==> src/rtl/sine_analyzer.sv <==
// sine_analyzer: measures a sampled tone over N full periods.
// Reports samples per N periods, signed peak max/min,
// amplitude (max-min)>>1 and DC offset (max+min)>>>1.
// Ports:
//   clk, reset_n       clock, async active-low reset
//   start              pulse; begins or restarts a run
//   num_periods        periods to measure (0 acts as 1)
//   sample_valid/data  signed sample stream
//   busy               run in progress (ARM or MEASURE)
//   done               1-cycle pulse when results update
//   timeout            last run hit the sample count limit
//   total_samples      valid samples spanning the N periods
//   max_code/min_code  signed sample extremes
//   amplitude/offset   derived from max/min
module sine_analyzer #(
    parameter int WIDTH = 12,
    parameter int CNT_W = 24,
    parameter int HYST  = 8
) (
    input  logic                    clk,
    input  logic                    reset_n,
    input  logic                    start,
    input  logic [7:0]              num_periods,
    input  logic                    sample_valid,
    input  logic signed [WIDTH-1:0] sample_data,
    output logic                    busy,
    output logic                    done,
    output logic                    timeout,
    output logic [CNT_W-1:0]        total_samples,
    output logic signed [WIDTH-1:0] max_code,
    output logic signed [WIDTH-1:0] min_code,
    output logic [WIDTH-1:0]        amplitude,
    output logic signed [WIDTH-1:0] offset
);

    typedef enum logic [1:0] {
        S_IDLE,
        S_ARM,
        S_MEAS
    } state_t;

    localparam logic signed [WIDTH-1:0] HYST_P  = WIDTH'(HYST);
    localparam logic signed [WIDTH-1:0] NHYST_P = -HYST_P;

    state_t                  state_q;
    logic                    busy_q;
    logic                    done_q;
    logic                    timeout_q;
    logic                    neg_seen_q;
    logic [7:0]              n_q;
    logic [7:0]              crossing_cnt_q;
    logic [CNT_W-1:0]        sample_cnt_q;
    logic signed [WIDTH-1:0] max_q;
    logic signed [WIDTH-1:0] min_q;
    logic [CNT_W-1:0]        total_q;
    logic signed [WIDTH-1:0] res_max_q;
    logic signed [WIDTH-1:0] res_min_q;
    logic [WIDTH-1:0]        res_amp_q;
    logic signed [WIDTH-1:0] res_off_q;

    logic                    rise_d;
    logic                    nhit_d;
    logic                    close_d;
    logic                    lim_d;
    logic                    fin_meas_d;
    logic [CNT_W-1:0]        cnt_d;
    logic [7:0]              cross_d;
    logic signed [WIDTH-1:0] max_d;
    logic signed [WIDTH-1:0] min_d;
    logic [WIDTH:0]          diff_d;
    logic signed [WIDTH:0]   sum_d;
    logic [WIDTH-1:0]        amp_d;
    logic signed [WIDTH-1:0] off_d;

    always_comb begin
        rise_d  = sample_valid && neg_seen_q && (sample_data >= HYST_P);
        nhit_d  = sample_valid && (sample_data <= NHYST_P);
        cnt_d   = sample_cnt_q + CNT_W'(1);
        cross_d = crossing_cnt_q + 8'd1;
        lim_d   = &cnt_d;
        close_d = rise_d && (cross_d == n_q);
        max_d   = (sample_data > max_q) ? sample_data : max_q;
        min_d   = (sample_data < min_q) ? sample_data : min_q;
        // one extra bit keeps full-scale sums and differences exact
        diff_d  = {max_d[WIDTH-1], max_d} - {min_d[WIDTH-1], min_d};
        sum_d   = $signed({max_d[WIDTH-1], max_d})
                + $signed({min_d[WIDTH-1], min_d});
        amp_d   = WIDTH'(diff_d >> 1);
        off_d   = WIDTH'(sum_d >>> 1);
        fin_meas_d = (state_q == S_MEAS) && sample_valid
                   && (close_d || lim_d);
    end

    always_ff @(posedge clk or negedge reset_n) begin
        if (!reset_n) begin
            state_q        <= S_IDLE;
            busy_q         <= 1'b0;
            done_q         <= 1'b0;
            timeout_q      <= 1'b0;
            neg_seen_q     <= 1'b0;
            n_q            <= '0;
            crossing_cnt_q <= '0;
            sample_cnt_q   <= '0;
            max_q          <= '0;
            min_q          <= '0;
            total_q        <= '0;
            res_max_q      <= '0;
            res_min_q      <= '0;
            res_amp_q      <= '0;
            res_off_q      <= '0;
        end else begin
            done_q <= 1'b0;
            if (nhit_d) begin
                neg_seen_q <= 1'b1;
            end else if (rise_d) begin
                neg_seen_q <= 1'b0;
            end
            // a closing sample that also hits the limit is a normal finish;
            // cnt_d equals the limit then, so total is cnt_d either way
            if (fin_meas_d) begin
                total_q   <= cnt_d;
                res_max_q <= max_d;
                res_min_q <= min_d;
                res_amp_q <= amp_d;
                res_off_q <= off_d;
                timeout_q <= !close_d;
                done_q    <= 1'b1;
                state_q   <= S_IDLE;
                busy_q    <= 1'b0;
            end
            if (start) begin
                n_q          <= (num_periods == 8'd0) ? 8'd1 : num_periods;
                sample_cnt_q <= '0;
                neg_seen_q   <= 1'b0;
                state_q      <= S_ARM;
                busy_q       <= 1'b1;
                if (!fin_meas_d) begin
                    timeout_q <= 1'b0;
                end
            end else begin
                case (state_q)
                    S_ARM: begin
                        if (sample_valid) begin
                            if (rise_d) begin
                                sample_cnt_q   <= '0;
                                crossing_cnt_q <= '0;
                                max_q          <= sample_data;
                                min_q          <= sample_data;
                                state_q        <= S_MEAS;
                            end else begin
                                sample_cnt_q <= cnt_d;
                                if (lim_d) begin
                                    total_q   <= cnt_d;
                                    res_max_q <= '0;
                                    res_min_q <= '0;
                                    res_amp_q <= '0;
                                    res_off_q <= '0;
                                    timeout_q <= 1'b1;
                                    done_q    <= 1'b1;
                                    state_q   <= S_IDLE;
                                    busy_q    <= 1'b0;
                                end
                            end
                        end
                    end
                    S_MEAS: begin
                        if (sample_valid && !fin_meas_d) begin
                            sample_cnt_q <= cnt_d;
                            max_q        <= max_d;
                            min_q        <= min_d;
                            if (rise_d) begin
                                crossing_cnt_q <= cross_d;
                            end
                        end
                    end
                    default: ;
                endcase
            end
        end
    end

    assign busy          = busy_q;
    assign done          = done_q;
    assign timeout       = timeout_q;
    assign total_samples = total_q;
    assign max_code      = res_max_q;
    assign min_code      = res_min_q;
    assign amplitude     = res_amp_q;
    assign offset        = res_off_q;

endmodule

==> config.mk <==
export PLATFORM = ihp-sg13g2
export DESIGN_NAME = sine_analyzer
export DESIGN_NICKNAME = d
export VERILOG_FILES = /design/src/rtl/sine_analyzer.sv
export SDC_FILE = /design/constraint.sdc
export NUM_CORES = 1
export LEC_CHECK = 0
export ABC_AREA = 1
export BUFFER_PORTS_ARGS = -buffer_cell sg13g2_buf_2
export CAP_MARGIN = 40
export CELL_PAD_IN_SITES_DETAIL_PLACEMENT = 2
export CELL_PAD_IN_SITES_GLOBAL_PLACEMENT = 2
export CORE_ASPECT_RATIO = 2
export CORE_MARGIN = 17
export CORE_UTILIZATION = 34
export DETAILED_ROUTE_END_ITERATION = 7
export GPL_TIMING_DRIVEN = 0
export PLACE_DENSITY_LB_ADDON = 0.1
export SYNTH_ARGS = -nofsm -noshare
export SYNTH_HDL_FRONTEND = slang
export SYNTH_SLANG_ARGS = --single-unit
==> constraint.sdc <==
create_clock -name clk -period 3.3 [get_ports clk]
set_input_delay 0.825 -clock clk [delete_from_list [all_inputs] [get_ports clk]]
set_output_delay 0.825 -clock clk [all_outputs]
set_load 0.01 [all_outputs]
==> results of run 1 <==
-- worst max-delay path by stage --
stage               slack, ns             from                to
floorplan                0.03   sample_data[4]        offset[10]
global placement        -1.10  sample_data[10]        offset[10]
detailed placement      -1.33  sample_data[10]        offset[10]
CTS                     -0.21  sample_cnt_q[0]  sample_cnt_q[20]
global route            -0.98  sample_cnt_q[3]  sample_cnt_q[22]
finish                  -0.84  sample_cnt_q[3]  sample_cnt_q[23]
-- state kept, by name, summed over array words and instances (netlist names) --
register	cells
sample_cnt_q	24
total_samples	24
amplitude	12
max_code	12
max_q	12
min_code	12
min_q	12
offset	12
crossing_cnt_q	8
n_q	8
state_q	2
busy	1
done	1
neg_seen_q	1
timeout	1
-- timing repair --
item                       in CTS  in global routing
setup endpoints to repair     129                133
pin swaps                      62                 66
cloned                          0                  0
hold buffers                    0                  0
resized for setup             185                175
hold endpoints to repair        0                  0
setup buffers                 358                 88
-- synthesized netlist by cell type --
cell type  instances
buf_2             11
nand2b_1          13
inv_2              3
nor4_2             1
nor2_1            38
dfrbpq_1         142
nor4_1             6
inv_1            146
nor3_1            10
xnor2_1           35
nand4_1           12
buf_1             20
xor2_1            10
nand3b_1           3
nor3_2             1
or4_1              2
o21ai_1          154
a21oi_1           22
a21o_1             7
a22oi_1           34
buf_4             13
nand3_1           37
buf_8              6
nor2_2            13
nand2_2           14
nand2_1          218
nor2b_2            1
and2_1             3
mux2_1             2
nor2b_1           13
-- worst reg2reg max path, delay by kind of cell, from the launching register on --
family | cells | stage delay [ns]
buffers and inverters | 13 | 1.06
and+or+nand+nor | 24 | 2.35
xor gates and xnor gates | 1 | 0.17
DFF | 1 | 0.21
AOI/OAI and AO/OA | 2 | 0.19
-- metal layers --
| metal | global-route usage, % | routed length (um) |
|---|---|---|
| Metal4 | 3.54 | 7830 |
| Metal3 | 15.5 | 20800 |
| Metal5 | 0 | 0 |
| Metal2 | 42.2 | 37500 |
-- power by group through the flow --
stage / Combinational, mW / Sequential (mW) / Clock (mW)
2_1_floorplan: 0.878 / 2.57 / 0
3_3_place_gp: 1.24 / 2.59 / 0
3_5_place_dp: 1.29 / 2.58 / 0
4_1_cts: 1.72 / 2.57 / 2.95
5_1_grt: 2.26 / 2.59 / 3.13
6_report: 2.11 / 2.58 / 3.05
-- per-stage QoR --
stage                     setup slack, ns  utilization, %  instance area [um^2]  hold slack [ns]
after floorplan                    0.0322               -                 14200            0.268
after global placement              -1.10            36.3                 15000            0.266
after detailed placement            -1.33            37.4                 15500            0.267
after CTS                          -0.206            51.7                 21400            0.275
after global routing               -0.985            54.8                 22700            0.303
final                              -0.835            54.8                 22700            0.291
-- logic make-up after synthesis --
family	Yosys count	share of synthesized area, %
compound gates	217	14.4
xor+xnor	45	4.58
buf+inv	199	9.77
simple gates	385	22.1
mux	2	0.255
flops	142	48.8
-- area by class of cell --
cell class              instances  area [um^2]  share of cell area (%)
flip-flops and latches        142         6970                    30.7
multi-input cells             649         6350                    28.0
repair buffers                493         5240                    23.1
clock buffers                  49         2220                    9.81
plain buffers                  44          947                    4.18
inverters                     149          849                    3.75
clock inverters                14         76.2                   0.336
==> impl_metrics.toml, run 1 <==
[outcome]
status = "finished with violations"
violations = "fanout limit, setup timing"

[power_and_ir_drop]
swShare_pct = 29.3
pwr_density_cell_mw_per_mm2 = 341
power_leakage_nw = 1350
p_clk_share_pct = 39.4
p_total_mw = 7.73
cell_internal_pwr_mw = 5.47
power_switching_mw = 2.27
ir_drop_mv = 14.4
power_frac_seq_pct = 33.4
comb_power_share_pct = 27.2

[worst_setup_path]
reg2reg_depth = 40
worstSetupPathDepth = 40
r2r-end = "sample_cnt_q[23]"
cp.arrival_ns = 4.28
endpoint_kind = "flip-flop"
worstPathMaxFanout = 8
crit_type = "reg2reg"
crit_slowest_cell = "nor4_2"
r2r_setup_slack_ns = -0.84
cp-start-kind = "flip-flop"
cp_top_family = "simple AND/OR/NAND/NOR gates"
cp_num_buf_inv = 13
slowest_delay_ns = 0.22
worst_path_most_repeated_cell = "nor2_2"
worst_ep_required_time_ns = 3.45
reg2reg_from = "sample_cnt_q[3]"

[die]
start_util_pct = 34.4
dieWidth_um = 179
die-height_um = 324
pin_count = 99
die_area_mm2 = 0.0578
n_tap_cell = 0
rows = 76
core_mm2 = 0.0414

[yosys]
synth_top_area_cell = "dfrbpq_1"
synth_cell_types = 30
synth.area.top_cells = "dfrbpq_1 (49%), nand2_1 (11%), o21ai_1 (9.8%)"
synth_fp_nets = 1014
avgSynthCellArea_um2 = 14.4
synth_area_mm2 = 0.0142
syn-instance-count = 990
yosysWarnings = 1
synth-seq-cells = 142
synth_top_area_share_pct = 48.8
ys_seq_area_share_pct = 48.8

[sta]
fmaxAchievable_ghz = 0.242
period_share_pct = 125
slew_headroom_pct = 73.7
drv_fanout = 1
period_needed_ns = 4.14
setup_ws_ns = -0.835
fin_worst_skew_ns = 0.0162
final_hold_viol_count = 0
setup_viol = 133
rsz0062_at_grt = "true"
drv_slew = 0
finalSetupTns_ns = -94.25
worstMarginPinSlew_ns = 0.659

[drt]
drt-initial-drc-count = 834
wl_per_cell_um = 43.0
drc = 0
wl_um = 66200
ant_nets = 0
drtPass1Iterations = 5
vias_per_cell = 6.53
vias = 10100

[cells_and_area]
nNetsFinal = 1552
num-fill-cells = 2548
area_delta_synth_final_pct = 59.0
antenna_cells = 0
drive_gt1_share_pct = 26.9
layout_common_cells = "buf_1 (338), o21ai_1 (154), inv_1 (148)"
layout_commonest_cell = "buf_1"
final_cell_count_no_fill = 1540

[placement]
hpwl_um = 33100
portBuffers = 86
place_inst = 1135
routabilityCongestion = 0.468

[global_routing]
grt_pass1_vias = 9836
antenna_found_initial = 0
grt_pass1_wl_um = 87900
grt_max_degree = 17
gr-total-overflow = 0
track_usage_pct = 14.5

[run]
drv_cap = 0

[clock_tree]
clock_latency_ns = 0.30
clkSinkCount = 142
cts_max_level = 5
cts_buffers = 49
path_clk_slew_ns = 0.02
cts_buffer_depth = 3
cts_tree = "built"
clock-root-buffer = "buf_16"

[worst_hold_path]
min_to = "min_code[4]"
min_path_type = "reg2reg"
hold_depth = 2
hp-start = "min_code[4]"
(Power assumes the default switching activity.)
==> run 2, diff against run 1 <==
==> constraint.sdc (replaced) <==
create_clock -name clk -period 3.5 [get_ports clk]
set_input_delay 0.875 -clock clk [delete_from_list [all_inputs] [get_ports clk]]
set_output_delay 0.875 -clock clk [all_outputs]
set_load 0.01 [all_outputs]
==> impl_metrics.toml, run 2 (synthesized netlist as in run 1, its figures left out) <==
[outcome]
status = "finished with violations"
violations = "fanout limit, setup timing"

[power_and_ir_drop]
pwr_density_cell_mw_per_mm2 = 321
power_leakage_nw = 1370
p_total_mw = 7.07
ir_drop_mv = 8.71

[global_routing]
antenna_found_initial = 0
grt_pass1_wl_um = 74400
grt_max_degree = 17
grt_pass1_vias = 8959
gr-total-overflow = 0
track_usage_pct = 12.1

[cells_and_area]
layout_commonest_cell = "buf_1"
drive_gt1_share_pct = 26.0
nNetsFinal = 1494
layout_common_cells = "buf_1 (298), o21ai_1 (154), inv_1 (147)"
final_area_mm2 = 0.0220
antenna_cells = 0
final_cell_count_no_fill = 1482
num-fill-cells = 2602
fin_util_pct = 53.2
area_delta_synth_final_pct = 54.5

[die]
n_tap_cell = 0
start_util_pct = 34.4
dieWidth_um = 179
die-height_um = 324
rows = 76
die_area_mm2 = 0.0578
pin_count = 99
core_mm2 = 0.0414

[worst_setup_path]
worstPathMaxFanout = 8
r2r_setup_slack_ns = -0.50
cp_num_buf_inv = 30
endpoint_kind = "flip-flop"
crit_slowest_cell = "dfrbpq_2"
worstSetupPathDepth = 43
cp.arrival_ns = 4.14
cp-start-kind = "flip-flop"
cp_top_family = "buffers and inverters"
slowest_delay_ns = 0.20
crit_type = "reg2reg"
reg2reg_depth = 43
worst_path_most_repeated_cell = "buf_1"
worst_ep_required_time_ns = 3.64

[placement]
portBuffers = 86
place_inst = 1135
hpwl_um = 33100
dp_slack_ns = -1.18
dpl_cell_area_mm2 = 0.0155
routabilityCongestion = 0.468

[drt]
drtPass1Iterations = 4
vias = 9519
drt-initial-drc-count = 803
wl_um = 61000
drc = 0
wl_per_cell_um = 41.2
ant_nets = 0
vias_per_cell = 6.42

[sta]
worstMarginPinSlew_ns = 0.610
fin_worst_skew_ns = 0.0171
period_share_pct = 114
setup_viol = 132
drv_fanout = 1
slew_headroom_pct = 75.7
period_needed_ns = 4.00
drv_slew = 0
whs_ns = 0.278
finalSetupTns_ns = -43.96
final_hold_viol_count = 0
setup_ws_ns = -0.496
fmaxAchievable_ghz = 0.250
rsz0062_at_grt = "true"

[worst_hold_path]
min_path_type = "reg2reg"
hold_depth = 1

[clock_tree]
cts_max_level = 5
cts_tree = "built"
cts_buffer_depth = 3
clock_latency_ns = 0.31
clkSinkCount = 142
clock-root-buffer = "buf_16"
cts_buffers = 49
path_clk_slew_ns = 0.02
cts.hold.buffers_added = 0

[run]
drv_cap = 0
[run 2: routing by layer]
metal,track usage (%),wire (um)
Metal5,0,29
Metal4,1.74,6360
Metal3,13.6,18800
Metal2,35.5,35800
[run 2: what timing repair did]
action / in CTS / in global routing
endpoints found under the setup margin: 115 / 133
setup buffers: 216 / 186
pin swaps: 32 / 70
resized for setup: 54 / 250
[run 2: final cells by class]
cell class | instances | area, um^2 | share of cell area (%)
clock buffers | 49 | 2220 | 10.1
plain buffers | 44 | 914 | 4.15
multi-input cells | 649 | 6310 | 28.7
flip-flops and latches | 142 | 6960 | 31.6
clock inverters | 14 | 76.2 | 0.346
inverters | 149 | 847 | 3.85
repair buffers | 435 | 4670 | 21.2
[run 2: worst paths after layout]
check                                start       endpoint
setup / recovery           sample_cnt_q[3]      offset[8]
hold / removal               amplitude[11]  amplitude[11]
hold reg to reg              amplitude[11]  amplitude[11]
setup reg to reg           sample_cnt_q[3]      offset[8]
max in group asynchronous          reset_n      offset[3]
min in group asynchronous          reset_n    max_code[8]
[run 2: power by group]
part | internal (mW) | switching [mW]
clock network | 2.04 | 0.812
registers | 2.35 | 0.0765
logic | 0.684 | 1.10
total | 5.08 | 1.99
==> run 3, diff against run 2 <==
--- a/config.mk
+++ b/config.mk
@@ -12,7 +12,7 @@
 export CELL_PAD_IN_SITES_GLOBAL_PLACEMENT = 2
 export CORE_ASPECT_RATIO = 2
 export CORE_MARGIN = 17
-export CORE_UTILIZATION = 34
+export CORE_UTILIZATION = 38
 export DETAILED_ROUTE_END_ITERATION = 7
 export GPL_TIMING_DRIVEN = 0
 export PLACE_DENSITY_LB_ADDON = 0.1
==> constraint.sdc (replaced) <==
create_clock -name clk -period 4.45 [get_ports clk]
set_input_delay 1.1125 -clock clk [delete_from_list [all_inputs] [get_ports clk]]
set_output_delay 1.1125 -clock clk [all_outputs]
set_load 0.01 [all_outputs]
==> impl_metrics.toml, run 3 (synthesized netlist as in run 1, its figures left out) <==
[cells_and_area]
area_delta_synth_final_pct = 20.2
layout_common_cells = "nand2_1 (215), inv_1 (160), o21ai_1 (154)"
fin_util_pct = 46.8
drive_gt1_share_pct = 17.1
nNetsFinal = 1219
num-fill-cells = 2480
layout_commonest_cell = "nand2_1"
antenna_cells = 0

[die]
core_mm2 = 0.0366
die-height_um = 308
dieWidth_um = 171
pin_count = 99
rows = 71
start_util_pct = 38.9
die_area_mm2 = 0.0526
n_tap_cell = 0

[clock_tree]
cts_buffer_depth = 3
clock-root-buffer = "buf_8"
cts.hold.buffers_added = 0
path_clk_slew_ns = 0.03
cts_tree = "built"
cts_max_level = 5
clkSinkCount = 142
cts_buffers = 49
clock_latency_ns = 0.38

[worst_setup_path]
reg2reg_from = "sample_cnt_q[0]"
r2r_setup_slack_ns = 0.42
worst_path_most_repeated_cell = "nand2_1"
r2r-end = "max_q[11]"
worstPathMaxFanout = 8
cp-start-kind = "input pin"
crit_type = "in2reg"
cp.arrival_ns = 4.39
slowest_delay_ns = 0.25
endpoint_kind = "flip-flop"
worst_ep_required_time_ns = 4.71
reg2reg_depth = 39
crit_slowest_cell = "xor2_1"

[run]
drv_cap = 0

[sta]
fmaxAchievable_ghz = 0.242
period_needed_ns = 4.14
drv_slew = 0
drv_fanout = 1
setup_viol = 0
period_share_pct = 93.0
final_hold_viol_count = 0
worstMarginPinSlew_ns = 0.625
slew_headroom_pct = 75.1
whs_ns = 0.272
fin_worst_skew_ns = 0.0112

[drt]
wl_metal2_um = 25400
vias_per_cell = 6.14
drt-initial-drc-count = 448
wl_per_cell_um = 33.8
ant_nets = 0
drc = 0
wl_um = 40800
drtPass1Iterations = 5
metal3_length_um = 13800
vias = 7407
dr_wl_metal4_um = 1530

[outcome]
violations = "fanout limit"
status = "finished with violations"

[global_routing]
metal4_usage_pct = 0.211
use_metal2_pct = 31.5
antenna_found_initial = 0
use_metal3_pct = 12.5
grt_pass1_wl_um = 60000
grt_pass1_vias = 7638
top_usage_layer = "Metal2"
grt_max_degree = 17
track_usage_pct = 10.6
gr-total-overflow = 0

[power_and_ir_drop]
swShare_pct = 26.8
power_switching_mw = 1.19
pwr_density_cell_mw_per_mm2 = 260
power_frac_seq_pct = 42.7
power_leakage_nw = 1270
comb_power_share_pct = 22.1
p_clk_share_pct = 35.2
ir_drop_mv = 9.11
cell_internal_pwr_mw = 3.26

[worst_hold_path]
min_to = "amplitude[11]"
hold_depth = 1
hp-start = "amplitude[11]"
min_path_type = "reg2reg"

[placement]
portBuffers = 86
hpwl_um = 32500
routabilityCongestion = 0.468
==> run 3: cell count changes in the layout (fill, tap and decap cells not counted), moves of 12 or more <==
| cell | before | now |
|---|---|---|
| buf_1 | 298 | 84 |
| nand2_2 | 106 | 17 |
| buf_8 | 27 | 39 |
| nand2_1 | 126 | 215 |
| inv_1 | 147 | 160 |
| buf_16 | 86 | 16 |
==> run 3: final cells by class <==
class	count	area, um^2	share of cell area [%]
buffer	50	575	3.36
clock buffer	49	1500	8.78
clock inverter	14	76.2	0.445
inverter	149	816	4.77
multi-input combinational	649	5920	34.6
sequential	142	6960	40.6
timing repair buffer	154	1280	7.48
==> run 3: worst max-delay path by stage <==
stage,startpoint,to,slack (ns),cells past startpoint
floorplan,sample_data[4],offset[10],0.89,37
global placement,sample_data[10],offset[10],-0.18,31
detailed placement,sample_data[10],offset[10],-0.43,32
CTS,sample_data[2],offset[10],0.09,38
global route,sample_data[2],offset[10],-0.03,38
finish,sample_data[2],offset[10],0.31,38
==> run 3: power by group through the flow <==
stage                     combinational, mW  clock (mW)  sequential (mW)
after floorplan                       0.651           0             1.90
after global placement                0.903           0             1.92
after detailed placement              0.949           0             1.91
after CTS                             0.963        1.58             1.90
after global routing                   1.11        1.64             1.91
final                                 0.984        1.57             1.90
==> run 3: per-layer routing <==
metal   vias up  share of wire [%]
Metal1     3737                  -
Metal2     3523                 62
Metal3      143                 34
Metal4        4                3.7
Metal5        -              0.029
==> run 3: stage by stage <==
stage	total power, mW	setup TNS (ns)	instances	setup WS (ns)	instance area, um^2
2_1_floorplan	2.56	0	990	0.895	14200
3_5_place_dp	2.86	-2.16	1134	-0.428	15400
6_report	4.45	0	1207	0.313	17100
5_1_grt	4.66	-0.0296	1207	-0.0296	17100
4_1_cts	4.44	0	1197	0.0946	17000
3_3_place_gp	2.82	-0.481	1076	-0.180	15000
==> run 3: worst max-delay path, delay by kind of cell <==
family / cells / cell delay (ns)
compound gates: 1 / 0.24
buf+inv: 4 / 0.40
simple gates: 32 / 2.38
xor+xnor: 1 / 0.25
==> run 3: repair_timing <==
item,4_1_cts,5_1_grt
pin swaps,0,6
endpoints found under the setup margin,2,24
setup buffers,0,10
resized for setup,1,7
